## src/rtl/mixed_opcode_decoder.sv

```systemverilog
`default_nettype none
// ============================================================================
// Module      : mixed_opcode_decoder
// Description : Decodes 9-bit opcode tags into type/tag/error and queues the
//               results in a DEPTH-entry FIFO. Optional per-type statistics
//               counters are enabled with MIXED_OPCODE_DECODER_STATS_EN.
// Revision    : 1.0 - initial release
// ============================================================================
module mixed_opcode_decoder #(
    parameter int DEPTH = 2,
    parameter int CNT_W = 16
) (
    input  logic             clk,
    input  logic             rst,
    input  logic             enc_valid,
    output logic             enc_ready,
    input  logic [8:0]       enc_data,
    output logic             dec_valid,
    input  logic             dec_ready,
    output logic [2:0]       dec_type,
    output logic [8:0]       dec_tag,
    output logic             dec_err,
    output logic             err_sticky,
`ifdef MIXED_OPCODE_DECODER_STATS_EN
    input  logic [2:0]       stat_sel,
    input  logic             stat_clr,
    output logic [CNT_W-1:0] stat_cnt,
`endif
    input  logic             err_clr
);

    localparam int                 c_PTR_W     = $clog2(DEPTH);
    localparam int                 c_NUM_TYPES = 5;
    localparam logic [c_PTR_W-1:0] c_PTR_ONE   = 1;
    localparam logic [c_PTR_W:0]   c_CNT_ONE   = 1;
    localparam logic [c_PTR_W:0]   c_FULL      = (c_PTR_W+1)'(DEPTH);
    localparam logic [8:0]         c_VALUE [c_NUM_TYPES] = '{9'h000, 9'h040, 9'h080, 9'h0c0, 9'h100};
    localparam logic [8:0]         c_MASK  [c_NUM_TYPES] = '{9'h1c0, 9'h1c0, 9'h1c0, 9'h1c0, 9'h1fe};

    logic [2:0]         w_type;
    logic [8:0]         w_tag;
    logic               w_err;
    logic               w_push;
    logic               w_pop;
    logic [c_PTR_W:0]   w_count_nxt;
    logic [12:0]        w_head;

    logic [12:0]        r_mem [DEPTH];
    logic [c_PTR_W-1:0] r_wptr;
    logic [c_PTR_W-1:0] r_rptr;
    logic [c_PTR_W:0]   r_count;
    logic               r_enc_ready;
    logic               r_err_sticky;

    // Scan from the highest index down so the lowest matching type wins.
    always_comb begin
        w_type = 3'd7;
        w_tag  = enc_data;
        w_err  = 1'b1;
        for (int t = c_NUM_TYPES - 1; t >= 0; t--) begin
            if ((enc_data & c_MASK[t]) == c_VALUE[t]) begin
                w_type = 3'(t);
                w_tag  = enc_data & ~c_MASK[t];
                w_err  = 1'b0;
            end
        end
    end

    assign w_push = enc_valid && r_enc_ready;
    assign w_pop  = (r_count != '0) && dec_ready;

    always_comb begin
        w_count_nxt = r_count;
        case ({w_push, w_pop})
            2'b10:   w_count_nxt = r_count + c_CNT_ONE;
            2'b01:   w_count_nxt = r_count - c_CNT_ONE;
            default: w_count_nxt = r_count;
        endcase
    end

    // Ready is registered from the next count so dec_ready never reaches enc_ready.
    always_ff @(posedge clk) begin
        if (rst) begin
            r_wptr       <= '0;
            r_rptr       <= '0;
            r_count      <= '0;
            r_enc_ready  <= 1'b0;
            r_err_sticky <= 1'b0;
        end else begin
            r_count     <= w_count_nxt;
            r_enc_ready <= (w_count_nxt != c_FULL);
            if (w_push) begin
                r_wptr <= r_wptr + c_PTR_ONE;
            end
            if (w_pop) begin
                r_rptr <= r_rptr + c_PTR_ONE;
            end
            if (w_push && w_err) begin
                r_err_sticky <= 1'b1;
            end else if (err_clr) begin
                r_err_sticky <= 1'b0;
            end
        end
    end

    always_ff @(posedge clk) begin
        if (w_push) begin
            r_mem[r_wptr] <= {w_type, w_tag, w_err};
        end
    end

    assign w_head     = r_mem[r_rptr];
    assign dec_valid  = (r_count != '0);
    assign enc_ready  = r_enc_ready;
    assign err_sticky = r_err_sticky;
    assign dec_type   = dec_valid ? w_head[12:10] : 3'd0;
    assign dec_tag    = dec_valid ? w_head[9:1]   : 9'd0;
    assign dec_err    = dec_valid ? w_head[0]     : 1'b0;

`ifdef MIXED_OPCODE_DECODER_STATS_EN
    localparam int               c_NUM_STATS = 6;
    localparam logic [CNT_W-1:0] c_STAT_ONE  = 1;

    logic [CNT_W-1:0] r_stat [c_NUM_STATS];
    logic [2:0]       w_stat_idx;

    assign w_stat_idx = w_err ? 3'd5 : w_type;

    // Clear takes priority over a same-cycle increment; counters stick at all-ones.
    always_ff @(posedge clk) begin
        for (int i = 0; i < c_NUM_STATS; i++) begin
            if (rst || stat_clr) begin
                r_stat[i] <= '0;
            end else if (w_push && (w_stat_idx == 3'(i)) && (r_stat[i] != '1)) begin
                r_stat[i] <= r_stat[i] + c_STAT_ONE;
            end
        end
    end

    always_comb begin
        stat_cnt = '0;
        for (int i = 0; i < c_NUM_STATS; i++) begin
            if (stat_sel == 3'(i)) begin
                stat_cnt = r_stat[i];
            end
        end
    end
`endif

endmodule
`default_nettype wire

```

## config.mk

```make
export PLATFORM = asap7
export DESIGN_NAME = mixed_opcode_decoder
export DESIGN_NICKNAME = d
export VERILOG_FILES = /design/src/rtl/mixed_opcode_decoder.sv
export SDC_FILE = /design/constraint.sdc
export NUM_CORES = 1
export LEC_CHECK = 0
export BUFFER_PORTS_ARGS = -buffer_cell BUFx4_ASAP7_75t_R
export CAP_MARGIN = 20
export CORE_MARGIN = 1.5
export CORE_UTILIZATION = 50
export CORNER = BC
export DETAILED_ROUTE_END_ITERATION = 8
export PLACE_DENSITY = 0.74
export SETUP_SLACK_MARGIN = 20.0
export SYNTH_ARGS = -nofsm -noshare
export SYNTH_HDL_FRONTEND = slang
export SYNTH_SLANG_ARGS = --single-unit
```

## constraint.sdc

```tcl
# times in ps, capacitances in fF
create_clock -name clk -period 190 [get_ports clk]
set_input_delay 38 -clock clk [delete_from_list [all_inputs] [get_ports clk]]
set_output_delay 38 -clock clk [all_outputs]
set_load 5 [all_outputs]
```

==> reports/qor.yml, run 1 <==
fp.dieH_um: 9.55
minimum_setup_slack_in_the_final_design_ps: -7.27
first_iter_violations: 48
mostFrequentLayoutCells: "DFFHQNx1, INVx1, NAND2x1"
run_status: "finished, violations left"
finClkSkew_ps: 3.46
routed_wire_length_per_instance_um: 1.68
fillCellCount: 235
switchingPower_w: 0.000222
detailroute.via_count: 1566
launch_point_of_the_worst_reg_to_reg_path: "r_count[0]"
floorplan.rows: 23
gpl.final_weighted_congestion: 0.492
timing.max_slew.rel_slack_pct: 81.4
netSwitchingFraction_pct: 29.5
report.final.setup_viol: 13
insertedDiodeCount: 0
p_comb_share_pct: 31.4
buffer_ports.inserted: 29
detail_route.wirelength_um: 429
final-hold-violation-count: 0
setup_repair_after_global_routing_missed_its_margin: "true"
synth_warnings: 1
globalRoutem4Util_pct: 2.87
power.leakage_nw: 18.7
worst_endpoint_data_arrival_time_ps: 159
min_from: "rst"
slowest_stage_delay_cp_ps: 52
layout.core_utilization_pct: 68.0
worst_path_max_delay_cell: "DFFHQNx2"
insertion_delay_ps: 37
io_pins: 30
total_clock_buffers_created_by_cts: 5
grt_busiest_layer: "M2"
synth_flop_type: "DFFHQNx1"
drt_drc_violations_left: 0
critPathKind: "reg -> out"
post-dp-hpwl_um: 286
all_layer_global_routing_usage_pct: 6.20
netlist.top_cell.by_area: "DFFHQNx1"
holdCritPathClass: "in -> reg"
routed_via_density: 6.12
use_m2_pct: 13.0
postSynth.asyncResetShare_pct: 0
synth_fp_nets: 187
m3_usage_pct: 12.4
period_needed_ps: 197
clock.fmax_mhz: 5070
first_global_vias: 1513
layout.cells.most_common: "DFFHQNx1"
synth.avg_cell_area_um2: 0.124
finalHoldWorstSlack_ps: 15.5
worstPathCellList: "BUFx6f > NAND2x1 > OA211x2 > BUFx6f"
power_report.internal_total_w: 0.000530
fin_tns_setup_ps: -74.4
die-area_um2: 91.1
crit_path_start_kind: "flip-flop"
die_width_um: 9.55
num-nets-final: 224
crit_path_end_kind: "output port"
cts.reportedPaths.clkPinSlew_ps: 22
mappedNetlistArea_um2: 21.4
grt_pass1_wl_um: 701
ctsLongestPathBuffers: 2
synthToLayoutAreaGrowth_pct: 28.8
seqCellArea_um2: 9.10
m4_length_um: 33
worstPathRequired_ps: 152
drt-m2-wl_um: 175
cts.root.buffer_cell: "BUFx2"
clkSinkCount: 31
ir_worst_vdd_v: 0.00805
cts-htree-levels: 2
grt_start_max_net_pins: 21
yosysTopAreaCellShare_pct: 42.2
synth.top_cells.by_area: "DFFHQNx1, NAND2x1, OA21x2"
placeableCoreArea_um2: 40.6
cts_tree: "done"
multiInputGateArea_um2: 10.6
dr_wl_m3_um: 207
critical_path_fanouts_max: 6
synth.ff_latch_count: 31
yosys.cell_types.count: 23
total_power_w: 0.000752
synth_seq_area_share_pct: 42.2
syn-instance-count: 173
p_seq_share_pct: 46.5
cpMostUsedCell: "BUFx6f"
p_clk_share_pct: 22.2
fin_crit_sh_pct: 104
slew_viol_final: 0
first_pass_iters: 2
worst_slew_pin_slew_ps: 59.4
failed_checks: "negative setup slack"
effective_utilization_at_floorplan_pct: 52.8
count_of_max_cap_constraint_violations: 0
grt-ovfl-total: 0
drive_above_1_share_pct: 43.8
route.antenna.remaining_nets: 0
power_density_nw_per_um2: 27200
## worst paths after layout
| path | slack, ps | end | cells after the start |
|---|---|---|---|
| setup reg to reg | 31 | r_count[0] | 6 |
| hold reg to reg | 45 | r_mem[1][5] | 2 |
| setup / recovery | -7 | dec_tag[8] | 4 |
| hold / removal | 15 | r_rptr | 2 |
## state kept, by name, summed over array words and instances, names as in the netlist, named ones only
name / count
err_sticky: 1
r_mem: 24
r_count: 2
r_wptr: 1
r_rptr: 1
enc_ready: 1
## synth_stat cells, types with 2 or more instances
cell type / count
BUFx2: 8
AOI211x1: 2
OR3x1: 7
NOR2x1: 2
AND2x2: 8
OR4x1: 2
INVx1: 23
DFFHQNx1: 31
NAND2x1: 24
AO21x1: 14
AND3x1: 11
OA211x2: 12
OAI21x1: 5
OA21x2: 14
BUFx3: 2
## stage by stage
stage                     cells  setup slack, ps  instance area, µm²
after CTS                   255            -8.32                27.4
final                       256            -7.27                27.6
after detailed placement    242             20.4                25.3
after floorplan             173             20.1                21.5
after global routing        256            -13.6                27.6
after global placement      242             21.2                25.3
## final cells by class
class	count	area share, %
Multi-Input combinational cell	107	38.4
Sequential cell	31	33.0
Tap cell	46	4.86
Clock buffer	7	2.59
Timing Repair Buffer	40	17.0
Inverter	25	4.17
## layer usage
layer / vias up / part of all wire, %
M1: 646 / -
M4: 18 / 7.7
M7: - / 0
M5: 0 / 3.0
M3: 69 / 48
M2: 833 / 41
M6: 0 / 0
## logic make-up after synthesis
group	after synthesis	share of synthesized area, %
compound gates	49	24.4
xor+xnor	1	0.748
simple gates	56	23.1
buf+inv	36	9.59
flops	31	42.2
## worst max-delay path, delay by kind of cell (launching register included)
kind                   cells  cell delay (ps)
AOI/OAI and AO/OA          1               29
and+or+nand+nor            1                6
buffers and inverters      2               35
DFF                        1               51
## power by group through the flow
stage | combinational [W] | clock (W) | sequential [W]
4_1_cts | 0.000235 | 0.000168 | 0.000349
2_1_floorplan | 0.000165 | 0 | 0.000354
5_1_grt | 0.000246 | 0.000177 | 0.000352
3_3_place_gp | 0.000209 | 0 | 0.000355
3_5_place_dp | 0.000211 | 0 | 0.000356
6_report | 0.000236 | 0.000167 | 0.000349
## timing repair
item                                   in CTS  in global routing
cloned                                      3                  0
resized for setup                          37                  2
hold buffers                                0                  0
pin swaps                                   7                  7
setup endpoints to repair                  15                 15
setup buffers                               3                  1
endpoints found under the hold margin       0                  0
(Power assumes the default switching activity.)
==> run 2, diff against run 1 <==
--- a/config.mk
+++ b/config.mk
@@ -13,6 +13,7 @@
 export DETAILED_ROUTE_END_ITERATION = 8
 export PLACE_DENSITY = 0.74
 export SETUP_SLACK_MARGIN = 20.0
+export SKIP_CTS_REPAIR_TIMING = 1
 export SYNTH_ARGS = -nofsm -noshare
 export SYNTH_HDL_FRONTEND = slang
 export SYNTH_SLANG_ARGS = --single-unit
==> run 2 against run 1 <==
Against the previous run:
- the flow still finishes with violations (negative setup slack)
- sequential share of layout area shrank 0.10 points
- hold slack worse by 0.12 ps
- cell area up 0.32%
- worst setup slack got worse by 0.19 ps
- largest cell class unchanged
==> reports/qor.yml, run 2 (synthesis results as in run 1) <==
critical_path_fanouts_max: 6  # unchanged
routed_via_density: 6.10  # was 6.12
number_of_flip_flops_under_the_largest_register_name: 24  # unchanged
layout.cells.most_common: "DFFHQNx1"  # unchanged
launch_point_of_the_worst_reg_to_reg_path: "r_count[1]"  # was r_count[0]
holdCritPathClass: "in -> reg"  # unchanged
grt_pass1_wl_um: 653  # was 701 µm
drive_above_1_share_pct: 43.9  # was 43.8%
worst_endpoint_data_arrival_time_ps: 159  # about the same
all_layer_global_routing_usage_pct: 5.68  # was 6.20%
detail_route.wirelength_um: 428  # was 429 µm
cts.reportedPaths.clkPinSlew_ps: 22  # about the same
first_pass_iters: 4  # was 2
mostFrequentLayoutCells: "DFFHQNx1, INVx1, NAND2x1"  # unchanged
route.antenna.remaining_nets: 0  # unchanged
gpl.final_weighted_congestion: 0.492  # unchanged
worst_slew_pin_slew_ps: 60.1  # was 59.4 ps
cts_tree: "done"  # unchanged
timing.max_slew.rel_slack_pct: 81.2  # was 81.4%
io_pins: 30  # unchanged
ctsLongestPathBuffers: 2  # unchanged
min_from: "rst"  # unchanged
fp.dieH_um: 9.55  # unchanged
drt_drc_violations_left: 0  # unchanged
routed_wire_length_per_instance_um: 1.66  # was 1.68 µm
multiInputGateArea_um2: 10.5  # was 10.6 µm²
largest_registers: "r_mem (24), r_count (2)"  # unchanged
die_width_um: 9.55  # unchanged
crit_path_end_kind: "output port"  # unchanged
fin_crit_sh_pct: 104  # about the same
floorplan.rows: 23  # unchanged
reg2reg_depth: 7  # was 6
worstReg2RegEnd: "r_count[0]"  # unchanged
final-hold-violation-count: 0  # unchanged
setup_repair_after_global_routing_missed_its_margin: "true"  # unchanged
finalHoldWorstSlack_ps: 15.4  # was 15.5 ps
first_iter_violations: 52  # was 48
grt-ovfl-total: 0  # unchanged
cts-htree-levels: 2  # unchanged
min_delay_worst_endpoint: "r_rptr"  # unchanged
grt_start_max_net_pins: 25  # was 21
crit_path_start_kind: "flip-flop"  # unchanged
worstPathRequired_ps: 152  # about the same
regMostFlops: "r_mem"  # unchanged
num-nets-final: 226  # was 224
detailroute.via_count: 1573  # was 1566
post-dp-hpwl_um: 286  # unchanged
die-area_um2: 91.1  # unchanged
cts.root.buffer_cell: "BUFx2"  # unchanged
synthToLayoutAreaGrowth_pct: 29.2  # was 28.8%
rrSetupSlack_ps: 24  # was 31 ps
run_status: "finished, violations left"  # unchanged
critPathKind: "reg -> out"  # unchanged
first_global_vias: 1473  # was 1513
insertion_delay_ps: 37  # about the same
count_of_max_cap_constraint_violations: 0  # unchanged
power_density_nw_per_um2: 27200  # about the same
report.final.setup_viol: 13  # unchanged
minimum_setup_slack_in_the_final_design_ps: -7.46  # was -7.27 ps
total_clock_buffers_created_by_cts: 5  # unchanged
fillCellCount: 231  # was 235
layout.core_utilization_pct: 68.2  # was 68.0%
placeableCoreArea_um2: 40.6  # unchanged
min_path_cells: 2  # unchanged
drt-m2-wl_um: 164  # was 175 µm
dp_slack_ps: 20.4  # unchanged
clkSinkCount: 31  # unchanged
seqCellArea_um2: 9.10  # unchanged
buffer_ports.inserted: 29  # unchanged
dr_wl_m3_um: 209  # was 207 µm
m4_length_um: 39  # was 33 µm
insertedDiodeCount: 0  # unchanged
failed_checks: "negative setup slack"  # unchanged
slew_viol_final: 0  # unchanged
ir_worst_vdd_v: 0.00805  # about the same
power.leakage_nw: 18.7  # about the same
finClkSkew_ps: 3.59  # was 3.46 ps
effective_utilization_at_floorplan_pct: 52.8  # unchanged
total_power_w: 0.000752  # about the same
clock.fmax_mhz: 5060  # was 5070 MHz
period_needed_ps: 197  # about the same
[run 2: changes by cell type in the layout (fill, tap and decap cells not counted), sizes merged]
cell / delta
BUF: +2
[run 2: area by class of cell]
class | instances | share of cell area (%)
Sequential cell | 31 | 32.9
Inverter | 25 | 4.16
Clock buffer | 7 | 2.58
Multi-Input combinational cell | 107 | 38.1
Tap cell | 46 | 4.84
Timing Repair Buffer | 42 | 17.5
[run 2: metrics by stage]
step | area, µm² | TNS, ps | instances
after CTS | 26.0 | -289 | 249
after global placement | 25.3 | 0 | 242
after floorplan | 21.5 | 0 | 173
after global routing | 27.7 | -145 | 258
after detailed placement | 25.3 | 0 | 242
final | 27.7 | -65.9 | 258
[run 2: worst max path at each step]
stage | depth (start not counted) | endpoint | slack [ps] | startpoint
after floorplan | 4 | dec_tag[8] | 20 | flip-flop
after global placement | 3 | dec_tag[8] | 21 | r_count[1]
after detailed placement | 3 | dec_err | 20 | r_count[0]
after CTS | 3 | dec_err | -23 | r_count[0]
after global routing | 3 | dec_tag[8] | -14 | flip-flop
final | 4 | dec_tag[8] | -7 | flip-flop
[run 2: critical path, cell delays in order (launching register included)]
cell,delay [ps]
DFFHQNx2,51
BUFx6f,19
NAND2x1,6
OA211x2,29
BUFx6f,16
[run 2: where the power goes]
group	total [W]	leakage [nW]	internal [W]	switching [W]
Sequential	0.000349	4.94	0.000322	0.0000266
Combinational	0.000237	13.2	0.000126	0.000111
Clock	0.000167	0.533	0.0000833	0.0000833
Total	0.000752	18.7	0.000532	0.000221
[run 2: metal layers]
layer | GRT usage (%) | vias to the layer above | share of wire, %
M1 | - | 650 | -
M2 | 11.7 | 814 | 38
M3 | 11.1 | 91 | 49
M4 | 2.97 | 18 | 9.1
M5 | 2.13 | 0 | 3.3
M6 | 0 | 0 | 0
M7 | 0 | - | 0
==> run 3, diff against run 2 <==
==> constraint.sdc (replaced) <==
# times in ps, capacitances in fF
create_clock -name clk -period 250 [get_ports clk]
set_input_delay 50 -clock clk [delete_from_list [all_inputs] [get_ports clk]]
set_output_delay 50 -clock clk [all_outputs]
set_load 5 [all_outputs]
==> run 3 against run 2 <==
Against the previous run:
- the flow now finishes without violations
- first-iteration DRC count shrank 73%
- register-to-register slack better by 53 ps
- combinational power fell by 33%
- hold slack gained 13 ps
- clock skew fell by 0.84 ps
- sequential power shrank 24%
- non-clock buffer count down 10
- worst setup slack better by 36 ps
- core utilization fell by 4.5 points
==> reports/qor.yml, run 3 (synthesis results as in run 1) <==
dpl.cell_count: 240  # was 242
first_iter_violations: 14  # was 52
critical_path_fanouts_max: 15  # was 6
rrSetupSlack_ps: 77  # was 24 ps
routed_via_density: 5.98  # was 6.10
effective_utilization_at_floorplan_pct: 52.8  # unchanged
cts-htree-levels: 2  # unchanged
final_design_area_no_fill_um2: 25.9  # was 27.7 µm²
fin_crit_sh_pct: 88.4
cts_tree: "done"  # unchanged
first_global_vias: 1446  # was 1473
worst_endpoint_data_arrival_time_ps: 171  # was 159 ps
power_density_nw_per_um2: 20800  # was 27200 nW/µm²
die_width_um: 9.55  # unchanged
timing.max_slew.rel_slack_pct: 66.2  # was 81.2%
fin_tns_setup_ps: 0  # was -65.9 ps
layoutNonFillerInstCount: 248  # was 258
crit_path_start_kind: "flip-flop"  # unchanged
grt_start_max_net_pins: 19  # was 25
regMostFlops: "r_mem"  # unchanged
min_path_cells: 2  # unchanged
cts.root.buffer_cell: "BUFx2"  # unchanged
die-area_um2: 91.1  # unchanged
synthToLayoutAreaGrowth_pct: 20.6  # was 29.2%
clock.fmax_mhz: 4520
grt_pass1_wl_um: 638  # was 653 µm
worst_slew_pin_slew_ps: 108  # was 60.1 ps
clkSinkCount: 31  # unchanged
holdCritPathClass: "in -> reg"  # unchanged
io_pins: 30  # unchanged
gpl.final_weighted_congestion: 0.484  # was 0.492
place_area_um2: 25.1  # was 25.3 µm²
critPathTopFamily: "flip-flops"  # unchanged
detail_route.wirelength_um: 390  # was 428 µm
worstPathCellList: "NAND2x2 > OA211x2 > BUFx4"  # was BUFx6f > NAND2x1 > OA211x2 > BUFx6f
critPathKind: "reg -> out"  # unchanged
largest_registers: "r_mem (24), r_count (2)"  # unchanged
placeableCoreArea_um2: 40.6  # unchanged
power.leakage_nw: 15.9  # was 18.7 nW
reg2reg_depth: 3  # was 7
cts.reportedPaths.clkPinSlew_ps: 21  # was 22 ps
drt_drc_violations_left: 0  # unchanged
buffer_ports.inserted: 29  # unchanged
critPathBufInv: 1  # was 2
detailroute.via_count: 1483  # was 1573
worstPathRequired_ps: 200  # was 152 ps
setup_repair_after_global_routing_missed_its_margin: "false"  # was true
worstSetupPathDepth: 3  # was 4
post-dp-hpwl_um: 298  # was 286 µm
fp.dieH_um: 9.55  # unchanged
routed_wire_length_per_instance_um: 1.57  # was 1.66 µm
insertion_delay_ps: 37  # about the same
finClkSkew_ps: 2.75  # was 3.59 ps
first_pass_iters: 3  # was 4
ctsLongestPathBuffers: 2  # unchanged
slew_viol_final: 0  # unchanged
route.antenna.remaining_nets: 0  # unchanged
all_layer_global_routing_usage_pct: 5.60  # was 5.68%
report.final.setup_viol: 0  # was 13
total_clock_buffers_created_by_cts: 5  # unchanged
count_of_max_cap_constraint_violations: 0  # unchanged
final-hold-violation-count: 0  # unchanged
num-nets-final: 215  # was 226
drive_above_1_share_pct: 40.1  # was 43.9%
worst_path_max_delay_cell: "DFFHQNx2"  # unchanged
crit_path_end_kind: "output port"  # unchanged
grt-ovfl-total: 0  # unchanged
number_of_flip_flops_under_the_largest_register_name: 24  # unchanged
run_status: "completed"  # was finished, violations left
slowest_stage_delay_cp_ps: 54  # was 51 ps
period_needed_ps: 221
ir_worst_vdd_v: 0.00503  # was 0.00805 V
floorplan.rows: 23  # unchanged
insertedDiodeCount: 0  # unchanged
mostFrequentLayoutCells: "DFFHQNx1, BUFx4, INVx1, NAND2x1"  # was DFFHQNx1, INVx1, NAND2x1
run 3: changes by cell type in the layout (fill, tap and decap cells not counted), sizes merged:
| cell | change |
|---|---|
| BUF | -9 |
| NAND2 | -1 |
run 3: path summary, 6_finish.rpt:
check,start,end
hold / removal,rst,flip-flop
hold reg to reg,r_mem[1][8],r_mem[1][8]
setup reg to reg,enc_ready,r_mem[0][10]
setup / recovery,r_count[0],dec_tag[8]
run 3: power breakdown:
part           total (W)  switching (W)  leakage, nW  internal (W)
sequential      0.000265      0.0000201         4.86      0.000244
clock           0.000114      0.0000633        0.435     0.0000511
combinational   0.000158      0.0000776         10.6     0.0000803
total           0.000537       0.000161         15.9      0.000376
run 3: routing by layer:
metal | global-route usage (%) | up-vias | wire, µm
M1 | - | 628 | -
M2 | 11.1 | 768 | 144
M3 | 11.0 | 66 | 189
M4 | 3.06 | 21 | 39
M5 | 2.27 | 0 | 18
M6 | 0 | 0 | 0
M7 | 0 | - | 0
run 3: cell type report:
class / count / area [µm²]
clock buffers: 8 / 0.671
well taps: 46 / 1.34
multi-input cells: 106 / 10.4
flip-flops and latches: 31 / 9.07
repair buffers: 32 / 3.22
inverters: 25 / 1.15
fillers: 227 / 14.7
run 3: metrics by stage:
step           worst slack (ps)  hold WS [ps]  power, W  util, %
2_1_floorplan              61.7          43.6  0.000394        -
3_3_place_gp               51.1          44.6  0.000428     61.8
3_5_place_dp               49.0          44.8  0.000430     61.8
4_1_cts                    5.76          27.3  0.000539     63.5
5_1_grt                    22.0          26.4  0.000552     63.7
6_report                   29.0          27.9  0.000537     63.7
